$ cat config.mk
export PLATFORM = asap7
export DESIGN_NAME = alu_ctrl_seq
export DESIGN_NICKNAME = d
export VERILOG_FILES = /design/src/rtl/alu_ctrl_pkg.sv /design/src/rtl/alu_ctrl_decode.sv /design/src/rtl/alu_ctrl_seq.sv
export SDC_FILE = /design/constraint.sdc
export NUM_CORES = 1
export LEC_CHECK = 0
export ABC_CLOCK_PERIOD_IN_PS = 230
export BUFFER_PORTS_ARGS = -buffer_cell BUFx2_ASAP7_75t_R
export CAP_MARGIN = 0
export CORE_AREA = 1 1 5.1 5.3
export CORNER = BC
export DETAILED_ROUTE_END_ITERATION = 12
export DIE_AREA = 0 0 6.1 6.3
export SLEW_MARGIN = 0
export SYNTH_ARGS = -nofsm -noshare
export SYNTH_HDL_FRONTEND = slang
export SYNTH_SLANG_ARGS = --single-unit
$ cat constraint.sdc
# times in ps, capacitances in fF
create_clock -name clk -period 230 [get_ports clk]
set_input_delay 23 -clock clk [delete_from_list [all_inputs] [get_ports clk]]
set_output_delay 23 -clock clk [all_outputs]
set_load 2 [all_outputs]
$ cat src/rtl/alu_ctrl_pkg.sv
// Shared codes for the ALU-control unit: alu_op/funct/select encodings, FSM states, clog2.
// ALU_CTRL_MULDIV_EN adds the BUSY state used by multi-cycle MULT/DIV sequencing.
package alu_ctrl_pkg;

  typedef enum logic [1:0] {
    ALUOP_ADD   = 2'd0,
    ALUOP_SUB   = 2'd1,
    ALUOP_RTYPE = 2'd2,
    ALUOP_OR    = 2'd3
  } alu_op_e;

  typedef enum logic [5:0] {
    FN_ADD  = 6'd0,
    FN_SUB  = 6'd1,
    FN_SLL  = 6'd2,
    FN_SLLV = 6'd3,
    FN_SRAV = 6'd4,
    FN_AND  = 6'd5,
    FN_OR   = 6'd6,
    FN_SLT  = 6'd7,
    FN_MULT = 6'd24,
    FN_DIV  = 6'd26
  } funct_e;

  typedef enum logic [3:0] {
    SEL_ADD  = 4'd0,
    SEL_SUB  = 4'd1,
    SEL_SLL  = 4'd2,
    SEL_SLLV = 4'd3,
    SEL_SRAV = 4'd4,
    SEL_AND  = 4'd5,
    SEL_OR   = 4'd6,
    SEL_SLT  = 4'd7,
    SEL_MULT = 4'd8,
    SEL_DIV  = 4'd9
  } alu_sel_e;

  typedef enum logic [1:0] {
    ST_IDLE  = 2'd0,
    ST_VALID = 2'd1
`ifdef ALU_CTRL_MULDIV_EN
    ,
    ST_BUSY  = 2'd2
`endif
  } state_e;

  function automatic int unsigned clog2(input int unsigned value);
    int unsigned result;
    int unsigned v;
    result = 0;
    v = (value > 0) ? value - 1 : 0;
    while (v > 0) begin
      result = result + 1;
      v = v >> 1;
    end
    return (result == 0) ? 1 : result;
  endfunction

endpackage

$ cat src/rtl/alu_ctrl_decode.sv
// Combinational {alu_op, funct} -> {sel, multi, illegal} decoder with a full default.
// MULT/DIV are recognised only when ALU_CTRL_MULDIV_EN is defined; otherwise they decode as illegal.
module alu_ctrl_decode
  import alu_ctrl_pkg::*;
#(
  parameter int unsigned OP_W    = 2,
  parameter int unsigned FUNCT_W = 6,
  parameter int unsigned SEL_W   = 4
) (
  input  logic [OP_W-1:0]    alu_op,
  input  logic [FUNCT_W-1:0] funct,
  output logic [SEL_W-1:0]   sel,
  output logic               multi,
  output logic               illegal
);

  alu_sel_e code;

  always_comb begin
    code    = SEL_ADD;
    multi   = 1'b0;
    illegal = 1'b0;
    case (32'(alu_op))
      32'(ALUOP_ADD): code = SEL_ADD;
      32'(ALUOP_SUB): code = SEL_SUB;
      32'(ALUOP_OR):  code = SEL_OR;
      32'(ALUOP_RTYPE): begin
        case (32'(funct))
          32'(FN_ADD):  code = SEL_ADD;
          32'(FN_SUB):  code = SEL_SUB;
          32'(FN_SLL):  code = SEL_SLL;
          32'(FN_SLLV): code = SEL_SLLV;
          32'(FN_SRAV): code = SEL_SRAV;
          32'(FN_AND):  code = SEL_AND;
          32'(FN_OR):   code = SEL_OR;
          32'(FN_SLT):  code = SEL_SLT;
`ifdef ALU_CTRL_MULDIV_EN
          32'(FN_MULT): begin
            code  = SEL_MULT;
            multi = 1'b1;
          end
          32'(FN_DIV): begin
            code  = SEL_DIV;
            multi = 1'b1;
          end
`endif
          default: begin
            code    = SEL_ADD;
            illegal = 1'b1;
          end
        endcase
      end
      default: begin
        code    = SEL_ADD;
        illegal = 1'b1;
      end
    endcase
  end

  always_comb begin
    sel = SEL_W'(code);
  end

endmodule

$ cat src/rtl/alu_ctrl_seq.sv
// Registered, handshaked ALU-control unit: decode, valid/ready flow control, MULT/DIV select hold.
// ALU_CTRL_MULDIV_EN builds the BUSY state and countdown; without it every op is single-cycle.
module alu_ctrl_seq
  import alu_ctrl_pkg::*;
#(
  parameter int unsigned OP_W    = 2,
  parameter int unsigned FUNCT_W = 6,
  parameter int unsigned SEL_W   = 4,
  parameter int unsigned MUL_CYC = 4,
  parameter int unsigned DIV_CYC = 8
) (
  input  logic               clk,
  input  logic               rst,
  input  logic               in_valid,
  output logic               in_ready,
  input  logic [OP_W-1:0]    alu_op,
  input  logic [FUNCT_W-1:0] funct,
  output logic               out_valid,
  input  logic               out_ready,
  output logic [SEL_W-1:0]   alu_sel,
  output logic               multi,
  output logic               illegal
);

  if (MUL_CYC < 2 || DIV_CYC < 2 || SEL_W < 4) begin : g_param_check
    $error("alu_ctrl_seq: MUL_CYC and DIV_CYC must be >= 2, SEL_W must be >= 4");
  end

  state_e           state;
  logic [SEL_W-1:0] d_sel;
  logic             d_multi;
  logic             d_illegal;
  logic             accept;

`ifdef ALU_CTRL_MULDIV_EN
  localparam int unsigned CNT_W = clog2((MUL_CYC > DIV_CYC) ? MUL_CYC : DIV_CYC);
  logic [CNT_W-1:0] cnt;
`endif

  alu_ctrl_decode #(
    .OP_W   (OP_W),
    .FUNCT_W(FUNCT_W),
    .SEL_W  (SEL_W)
  ) u_decode (
    .alu_op (alu_op),
    .funct  (funct),
    .sel    (d_sel),
    .multi  (d_multi),
    .illegal(d_illegal)
  );

  // In VALID the slot frees exactly when execute consumes, giving single-entry pass-through.
  always_comb begin
    in_ready = 1'b0;
    if (!rst) begin
      case (state)
        ST_IDLE:  in_ready = 1'b1;
        ST_VALID: in_ready = out_ready;
        default:  in_ready = 1'b0;
      endcase
    end
  end

  always_comb begin
    accept = in_valid & in_ready;
  end

  always_ff @(posedge clk) begin
    if (rst) begin
      state     <= ST_IDLE;
      out_valid <= 1'b0;
      alu_sel   <= '0;
      multi     <= 1'b0;
      illegal   <= 1'b0;
`ifdef ALU_CTRL_MULDIV_EN
      cnt       <= '0;
`endif
    end else begin
      case (state)
        ST_IDLE, ST_VALID: begin
          if (accept) begin
            alu_sel <= d_sel;
            multi   <= d_multi;
            illegal <= d_illegal;
`ifdef ALU_CTRL_MULDIV_EN
            if (d_multi) begin
              state     <= ST_BUSY;
              out_valid <= 1'b0;
              cnt       <= (d_sel == SEL_W'(SEL_DIV)) ? CNT_W'(DIV_CYC - 1)
                                                      : CNT_W'(MUL_CYC - 1);
            end else begin
              state     <= ST_VALID;
              out_valid <= 1'b1;
            end
`else
            state     <= ST_VALID;
            out_valid <= 1'b1;
`endif
          end else if (state == ST_VALID && out_ready) begin
            state     <= ST_IDLE;
            out_valid <= 1'b0;
          end
        end
`ifdef ALU_CTRL_MULDIV_EN
        // VALID is entered on the edge where cnt reaches 0, so total latency equals the op's cycle count.
        ST_BUSY: begin
          cnt <= cnt - CNT_W'(1);
          if (cnt == CNT_W'(1)) begin
            state     <= ST_VALID;
            out_valid <= 1'b1;
          end
        end
`endif
        default: begin
          state     <= ST_IDLE;
          out_valid <= 1'b0;
        end
      endcase
    end
  end

endmodule

==> out/summary.txt, run 1 <==
==========================================================================================
Overflow left after global routing ..........................................            0
Status ......................................................................    completed
Final min period ............................................................     148.8 ps
Count of clock tree sinks ...................................................            5
Top post-synthesis cells by area ............................................ DFFHQNx1 34%, INVx1 8.1%, AO31x2 5.4%
Area growth, synth to finish ................................................       53.21%
Top delay family on crit path ...............................................   flip-flops
Maximum fanout along the worst path .........................................            4
Number of hold-repair buffers added at the cts stage ........................            0
Pwr dens .................................................................... 14400 nW/um^2
Root buf cell ...............................................................        BUFx2
Launch point of the worst path .............................................. state[0]$_SDFFE_PP0P_
Biggest area consumer among synthesized cells ...............................     DFFHQNx1
Class of the tightest hold or removal check ................................. input pin to flop
Worst Hold End .............................................................. alu_sel[1]$_SDFFE_PP0P_
Worst R2R Setup Slack .......................................................       109 ps
Pin count of the biggest net entering global routing ........................            8
Synthesized area divided by synthesized cell count .......................... 0.1203 sq um
N_diodes ....................................................................            0
Clk Latency, worst-skew pair ................................................        26 ps
Syn Std Cell Area ...........................................................  4.330 sq um
Post-DR wirelength/cell ..................................................... 1.023 microns
RSZ-0062 raised after global routing ........................................        false
Port bufs ...................................................................           17
Util after Layout ...........................................................       40.44%
Setup Crit Path Kind ........................................................ flop to output port
Reg-to-reg critical path startpoint ......................................... state[0]$_SDFFE_PP0P_
Cells along the critical path ............................................... OR2x2, AND2x2, BUFx2
Post-DP HPWL ................................................................   80 microns
Total vias in the final route ...............................................          368
Count of mapped cells out of synthesis ......................................           36
Resize count post-CTS .......................................................            0
Startpoint type of the worst setup path .....................................         flop
Buffer count from post-CTS setup fixing .....................................            0
DR vias/cell ................................................................        4.279
Final worst clock skew ......................................................    0.7473 ps
P_leak ......................................................................     3.310 nW
Antenna-violating nets left .................................................            0
Hold_sp .....................................................................    alu_op[1]
Overall power ............................................................... 0.00009553 W
Final Cycle Share ...........................................................       64.69%
Max Buffers Root-to-Sink ....................................................            2
Die height .................................................................. 6.300 microns
Library cell contributing the largest single delay on the critical path .....     DFFHQNx1
Maximum clock rate ..........................................................    6.721 GHz
M2 WL .......................................................................   25 microns
Number of buffers added by the clock tree synthesis step ....................            3
Detail Route M4 WL ..........................................................   11 microns
Die Span X .................................................................. 6.100 microns
Setup violators final .......................................................            0
Non-Filler Instances ........................................................           86
Number of buffers and inverters on the critical path ........................            1
H-tree lvl count ............................................................            1
Slew at the pin closest to its max-slew limit ...............................     35.57 ps
Hold Path Cell Cnt ..........................................................            2
Seq cells post-synth ........................................................            5
Max-slew violation total from the final report ..............................            0
Cell count after placement ..................................................           82
Initial Utilization .........................................................       26.40%
WL M3 .......................................................................   40 microns
Reg-to-reg endpoint ......................................................... illegal$_SDFFE_PP0P_
Sum Neg Setup Slack .........................................................         0 ps
Delay contributed by the slowest stage of the critical path .................        45 ps
I/O pin count ...............................................................           20
Number of fillers in the final layout .......................................          106
Count of routing violations after the opening detailed-route iteration ......            3
Register area share after synthesis .........................................       33.67%
Worst-case reg-to-reg path depth ............................................            3
DRT Pass-1 Iters ............................................................            2
Total routed wirelength .....................................................   88 microns
DIE AREA ....................................................................  38.43 sq um
Top cell type's share of synthesized area ...................................       33.67%
CP endpoint kind ............................................................  output port
Overall Global Routing Usage ................................................       3.427%
CP Depth ....................................................................            3
Req. time, crit path ........................................................       207 ps
Number of unique standard cell types used by synthesis ......................           18
Placer congestion estimate ..................................................       0.4585
Net count of the finished layout ............................................           69
Wire length of the first global-routing pass ................................  155 microns
Number of global-route vias before repair ...................................          407
Number of rows created at floorplan .........................................           15
Maximum Capacitance Violations ..............................................            0
Yosys warning count .........................................................            1
Final Hold Violating Endpoints ..............................................            0
Sequential cell area ........................................................  1.458 sq um
Slew headroom ...............................................................       88.88%
Area used by multi-input combinational logic ................................  2.333 sq um
Share of final-layout standard cells stronger than drive strength 1 .........       51.79%
DRC violation count after routing ...........................................            0
Clock tree from TritonCTS ...................................................        built
Core area ...................................................................  16.40 sq um
Clock edge transition at the registers on the reported setup and hold paths .         9 ps
CP Data Arrival Time ........................................................       126 ps
VDD IR max ..................................................................     2.647 mV
==========================================================================================
[layout make-up]
cell class,count,share of cell area (%)
clock buffers,4,4.396
inverters,8,5.275
multi-input cells,20,35.16
flip-flops and latches,5,21.98
well taps,30,13.19
tie cells,2,1.319
repair buffers,17,18.68
[kinds of logic (layout without fill, tap and decap cells)]
group                  count (synthesis)  after routing  synth area share, %
other                                  1              2                1.010
AOI/OAI and AO/OA                      9              9                27.95
DFF                                    5              5                33.67
buffers and inverters                 10             29                11.45
and+or+nand+nor                       11             11                25.93
[per-stage QoR]
stage	setup WS (ps)	area, sq um	hold slack [ps]
after CTS	79.97	6.634	15.99
after global placement	105.6	6.342	43.59
after global routing	77.48	6.634	15.66
after detailed placement	103.6	6.342	43.87
after floorplan	106.8	4.374	28.20
final	81.21	6.634	16.27
[registers in the layout (all words and copies together) (netlist names)]
name     flops
alu_sel      3
illegal      1
state        1
[synthesized netlist by cell type]
library cell,count
INVx1,8
DFFHQNx1,5
AND4x1,2
AO21x1,2
AO32x1,2
BUFx2,2
NOR2x1,2
OA21x2,2
OR3x1,2
AND2x2,1
AND3x1,1
AO31x2,1
AO33x2,1
NOR2x2,1
NOR3x1,1
OA31x2,1
OR2x2,1
TIELOx1,1
[worst max-delay path by stage]
| stage | endpoint | slack, ps |
|---|---|---|
| floorplan | illegal$_SDFFE_PP0P_ | 107 |
| global placement | illegal$_SDFFE_PP0P_ | 106 |
| detailed placement | illegal$_SDFFE_PP0P_ | 104 |
| CTS | in_ready | 80 |
| global route | in_ready | 77 |
| finish | in_ready | 81 |
[report_power, final]
| part | total (W) | internal, W | switching [W] |
|---|---|---|---|
| Combinational | 0.0000221 | 0.0000116 | 0.0000105 |
| Clock | 0.0000367 | 0.0000228 | 0.0000139 |
| Sequential | 0.0000367 | 0.0000355 | 0.00000129 |
[per-layer routing]
layer	track usage (%)	part of all wire (%)
M2	4.938	28
M3	5.858	45
M4	3.670	13
M5	2.829	11
M6	0	0
M7	0	0
[layout by cell type (no fill, tap or decap)]
master,synthesis,final
OR2x2,1,1
OA21x2,2,2
AO32x1,2,2
NOR3x1,1,1
BUFx2,2,21
AO21x1,2,2
NOR2x1,2,2
TIELOx1,1,2
AO31x2,1,1
INVx1,8,8
AND4x1,2,2
DFFHQNx1,5,5
OR3x1,2,2
AND2x2,1,1
AO33x2,1,1
AND3x1,1,1
NOR2x2,1,1
OA31x2,1,1
(Power assumes the default switching activity.)
==> run 2, diff against run 1 <==
Settings changed: ABC_CLOCK_PERIOD_IN_PS 230 to 120.
Clock period 230 ps to 120 ps, I/O delays scaled along.
==> run 2 against run 1 <==
The flow now finishes with violations (setup timing). Largest power group is now clock. Wire length grew 8.0%. First-iteration DRC count is 67% higher. Final cell count grew 4.7%.
==> out/summary.txt, run 2 (synthesis gave the netlist of run 1 again) <==
==========================================================================================
Top delay family on crit path ...............................................   flip-flops
Count of clock tree sinks ...................................................            5
Slew headroom ...............................................................       88.68%
Share of final-layout standard cells stronger than drive strength 1 .........       55.00%
Delay contributed by the slowest stage of the critical path .................        37 ps
Number of hold-repair buffers added at the cts stage ........................            0
Final Hold Violating Endpoints ..............................................            0
VDD IR max ..................................................................     4.569 mV
M2 WL .......................................................................   32 microns
Clk Latency, worst-skew pair ................................................        27 ps
Leading registers by flop count ............................................. alu_sel (3), illegal (1), state (1)
Clock edge transition at the registers on the reported setup and hold paths .        10 ps
Placer congestion estimate ..................................................       0.4573
Overflow left after global routing ..........................................            0
Root buf cell ...............................................................        BUFx2
Final Cycle Share ...........................................................       101.9%
Clock tree from TritonCTS ...................................................        built
Overall Global Routing Usage ................................................       3.578%
Maximum clock rate ..........................................................    8.175 GHz
Setup Crit Path Kind ........................................................ flop to output port
Final min period ............................................................     122.3 ps
Number of buffers and inverters on the critical path ........................            1
DR vias/cell ................................................................        4.367
Pwr dens .................................................................... 27000 nW/um^2
WL M3 .......................................................................   36 microns
Top library cells by usage in the layout, fill and taps aside ............... 20 x BUFx2, 8 x INVx1, 5 x DFFHQNx1, 5 x BUFx3
Post-place instance area ....................................................  6.517 sq um
Count of routing violations after the opening detailed-route iteration ......            5
CP Data Arrival Time ........................................................       110 ps
Die height .................................................................. 6.300 microns
H-tree lvl count ............................................................            1
DRC violation count after routing ...........................................            0
Hold_sp .....................................................................    alu_op[1]
Total vias in the final route ...............................................          393
Die Span X .................................................................. 6.100 microns
Startpoint type of the worst setup path .....................................         flop
Post-DR wirelength/cell ..................................................... 1.056 microns
Pin count of the biggest net entering global routing ........................            8
Sum Neg Setup Slack .........................................................    -3.127 ps
Detail Route M4 WL ..........................................................   11 microns
Status ...................................................................... finished, violations left
Wire length of the first global-routing pass ................................  162 microns
Post-DP HPWL ................................................................ 82.80 microns
Initial Utilization .........................................................       26.40%
Maximum Capacitance Violations ..............................................            0
Class of the tightest hold or removal check ................................. input pin to flop
Total routed wirelength .....................................................   95 microns
DRT Pass-1 Iters ............................................................            3
Reg-to-reg critical path startpoint ......................................... state[0]$_SDFFE_PP0P_
Slew at the pin closest to its max-slew limit ...............................     36.22 ps
Biggest register ............................................................      alu_sel
Antenna-violating nets left .................................................            0
Max-slew violation total from the final report ..............................            0
Core area ...................................................................  16.40 sq um
Port bufs ...................................................................           17
CP endpoint kind ............................................................  output port
Number of rows created at floorplan .........................................           15
Req. time, crit path ........................................................       108 ps
Failing checks .............................................................. setup timing
DIE AREA ....................................................................  38.43 sq um
Net count of the finished layout ............................................           73
Maximum fanout along the worst path .........................................            2
Cell area after layout ......................................................  6.998 sq um
Util after Layout ...........................................................       42.67%
Worst path setup slack after routing ........................................    -2.318 ps
Area growth, synth to finish ................................................       61.63%
Most frequent standard cell in the layout excluding fill and tap cells ......        BUFx2
Cells along the critical path ............................................... OR2x2, AND2x2, BUFx3
Placement Setup Slack .......................................................    -4.309 ps
Final worst clock skew ......................................................     1.379 ps
RSZ-0062 raised after global routing ........................................         true
N_diodes ....................................................................            0
Max Buffers Root-to-Sink ....................................................            2
Number of buffers added by the clock tree synthesis step ....................            3
Max FFs per register ........................................................            3
P_leak ......................................................................     3.717 nW
I/O pin count ...............................................................           20
Setup violators final .......................................................            2
Worst Hold Slack ............................................................     5.854 ps
Number of global-route vias before repair ...................................          430
Launch point of the worst path .............................................. state[0]$_SDFFE_PP0P_
Library cell contributing the largest single delay on the critical path .....     DFFHQNx1
==========================================================================================
## run 2: cell types whose count changed in the layout (fill, tap and decap cells not counted), sizes merged
cell  delta
BUF      +4
## run 2: metal layers
layer | vias to the layer above | GRT usage, % | share of wire [%]
M1 | 168 | - | -
M5 | 0 | 4.026 | 15
M4 | 16 | 3.096 | 12
M7 | - | 0 | 0
M6 | 0 | 0 | 0
M2 | 181 | 6.045 | 34
M3 | 28 | 5.126 | 38
## run 2: worst register-to-register path, stage by stage, from the launching register on
cell	delay (ps)
DFFHQNx1	38
OR2x2	18
BUFx3	14
AND4x1	21
AO33x2	21
## run 2: per-stage QoR
stage | std cells | total power (W)
finish | 90 | 0.0001890
global route | 90 | 0.0001945
CTS | 90 | 0.0001898
detailed placement | 84 | 0.0001167
global placement | 84 | 0.0001166
floorplan | 37 | 0.00009715
## run 2: final cells by class
cell class	count	area [sq um]
Fill cell	99	9.404
Multi-Input combinational cell	20	2.333
Timing Repair Buffer	21	1.604
Sequential cell	5	1.458
Tap cell	30	0.8748
Inverter	8	0.3499
Clock buffer	4	0.2916
Tie cell	2	0.08748
## run 2: worst paths after layout
| kind | slack (ps) | endpoint | cells after the start |
|---|---|---|---|
| setup reg to reg | -0.8 | illegal$_SDFFE_PP0P_ | 4 |
| setup / recovery | -2 | in_ready | 3 |
| hold / removal | 6 | alu_sel[1]$_SDFFE_PP0P_ | 2 |
| hold reg to reg | 44 | alu_sel[2]$_SDFFE_PP0P_ | 2 |
## run 2: timing repair
item                                    CTS  global route
endpoints found under the setup margin    2             5
resized for setup                         1             0
pin swaps                                 2             2
setup buffers                             2             0
## run 2: power breakdown
group	internal, W	leakage [nW]	switching, W
registers	0.0000679	0.808	0.00000185
clock network	0.0000437	0.174	0.0000278
logic	0.0000258	2.73	0.0000219
total	0.000137	3.72	0.0000515
==> run 3, diff against run 2 <==
Settings changed: ABC_CLOCK_PERIOD_IN_PS 120 to 145.
Clock period 120 ps to 145 ps, I/O delays scaled along.
==> run 3 against run 2 <==
The run now ends clean. Combinational power shrank 26%. Cell area is 5.2% lower. Die area did not move. Critical endpoint unchanged. Highest routed layer unchanged.
==> out/summary.txt, run 3 (synthesis gave the netlist of run 1 again) <==
==========================================================================================
Status ......................................................................    completed
Number of buffers added by the clock tree synthesis step ....................            3
WL M3 .......................................................................   38 microns
DIE AREA ....................................................................  38.43 sq um
Total vias in the final route ...............................................          393
Post-DP HPWL ................................................................ 78.30 microns
Count of clock tree sinks ...................................................            5
Final min period ............................................................     140.7 ps
Number of global-route vias before repair ...................................          418
Pwr dens .................................................................... 22810 nW/um^2
CP Data Arrival Time ........................................................       126 ps
Final worst clock skew ......................................................    0.9543 ps
DR vias/cell ................................................................        4.570
Max Buffers Root-to-Sink ....................................................            2
VDD IR max ..................................................................     4.475 mV
P_leak ......................................................................     3.310 nW
H-tree lvl count ............................................................            1
CP endpoint kind ............................................................  output port
Number of rows created at floorplan .........................................           15
Share of final-layout standard cells stronger than drive strength 1 .........       51.79%
Clock tree from TritonCTS ...................................................        built
Leading registers by flop count ............................................. alu_sel (3), illegal (1), state (1)
Req. time, crit path ........................................................       131 ps
Reg-to-reg endpoint ......................................................... illegal$_SDFFE_PP0P_
Number of fillers in the final layout .......................................           84
DRT Pass-1 Iters ............................................................            1
Root buf cell ...............................................................        BUFx2
Final Hold Violating Endpoints ..............................................            0
N_diodes ....................................................................            0
Post-DR wirelength/cell ..................................................... 1.047 microns
Port bufs ...................................................................           17
Antenna-violating nets left .................................................            0
Startpoint type of the worst setup path .....................................         flop
Slew headroom ...............................................................       88.91%
Class of the tightest hold or removal check ................................. input pin to flop
Area growth, synth to finish ................................................       53.21%
Number of hold-repair buffers added at the cts stage ........................            0
Total routed wirelength .....................................................   90 microns
Count of routing violations after the opening detailed-route iteration ......            0
Overall Global Routing Usage ................................................       3.232%
Reg-to-reg critical path startpoint ......................................... state[0]$_SDFFE_PP0P_
Maximum clock rate ..........................................................    7.108 GHz
Pin count of the biggest net entering global routing ........................            8
Biggest register ............................................................      alu_sel
Worst R2R Setup Slack .......................................................        24 ps
Worst setup path endpoint ...................................................     in_ready
Maximum fanout along the worst path .........................................            4
I/O pin count ...............................................................           20
Setup violators final .......................................................            0
Core area ...................................................................  16.40 sq um
RSZ-0062 raised after global routing ........................................        false
Buffer count from post-CTS setup fixing .....................................            0
Slew at the pin closest to its max-slew limit ...............................     35.49 ps
Wire length of the first global-routing pass ................................  150 microns
Placer congestion estimate ..................................................       0.4587
Clk Latency, worst-skew pair ................................................        26 ps
Worst path setup slack after routing ........................................     4.322 ps
M2 WL .......................................................................   26 microns
Maximum Capacitance Violations ..............................................            0
Initial Utilization .........................................................       26.40%
Setup Crit Path Kind ........................................................ flop to output port
Max-slew violation total from the final report ..............................            0
Placement Setup Slack .......................................................     19.91 ps
DRC violation count after routing ...........................................            0
Max FFs per register ........................................................            3
Final Cycle Share ...........................................................       97.02%
Sum Neg Setup Slack .........................................................         0 ps
Launch point of the worst path .............................................. state[0]$_SDFFE_PP0P_
Top library cells by usage in the layout, fill and taps aside ............... 21 x BUFx2, 8 x INVx1, 5 x DFFHQNx1
Worst-case reg-to-reg path depth ............................................            3
Clock edge transition at the registers on the reported setup and hold paths .         9 ps
Die Span X .................................................................. 6.100 microns
Most frequent standard cell in the layout excluding fill and tap cells ......        BUFx2
Resize count post-CTS .......................................................            0
Die height .................................................................. 6.300 microns
Overflow left after global routing ..........................................            0
Net count of the finished layout ............................................           69
Detail Route M4 WL ..........................................................   13 microns
==========================================================================================
## run 3: changes by cell type in the layout (fill, tap and decap cells not counted)
cell	before	now
BUFx3	5	0
BUFx2	20	21
## run 3: per-layer routing
metal	up-vias	track usage (%)	part of all wire [%]
M7	-	0	0
M6	0	0	0
M5	0	2.612	12
M4	15	4.014	14
M3	29	5.370	42
M2	188	4.406	29
M1	161	-	-
## run 3: per-stage QoR
step	cells	utilization (%)	area, sq um	hold WS, ps	power [W]
detailed placement	82	38.67	6.342	36.51	0.00009493
global route	86	40.44	6.634	8.186	0.0001563
CTS	86	40.44	6.634	8.292	0.0001520
finish	86	40.44	6.634	8.543	0.0001513
global placement	82	38.67	6.342	36.88	0.00009491
floorplan	37	-	4.374	19.70	0.00008042
## run 3: layout make-up
class	instances	area [sq um]	area share [%]
clock buffers	4	0.2916	4.396
inverters	8	0.3499	5.275
multi-input cells	20	2.333	35.16
flip-flops and latches	5	1.458	21.98
well taps	30	0.8748	13.19
tie cells	2	0.08748	1.319
repair buffers	17	1.239	18.68
## run 3: where the power goes
part / total (W) / internal, W / leakage, nW / switching (W)
Combinational: 0.0000353 / 0.0000184 / 2.33 / 0.0000169
Clock: 0.0000577 / 0.0000361 / 0.174 / 0.0000216
Sequential: 0.0000583 / 0.0000563 / 0.808 / 0.00000208
## run 3: how the worst min path moves through the flow
stage,start,slack [ps],cells after the start,endpoint
global route,alu_op[1],8,2,alu_sel[1]$_SDFFE_PP0P_
detailed placement,alu_op[1],37,2,alu_sel[2]$_SDFFE_PP0P_
floorplan,alu_op[1],20,1,alu_sel[1]$_SDFFE_PP0P_
finish,alu_op[1],9,2,alu_sel[1]$_SDFFE_PP0P_
global placement,alu_op[1],37,2,alu_sel[2]$_SDFFE_PP0P_
CTS,alu_op[1],8,2,alu_sel[2]$_SDFFE_PP0P_
## run 3: critical path, stage by stage, from the launching register on
cell and delay, ps:
DFFHQNx1 45, OR2x2 24, AND2x2 16, BUFx2 14
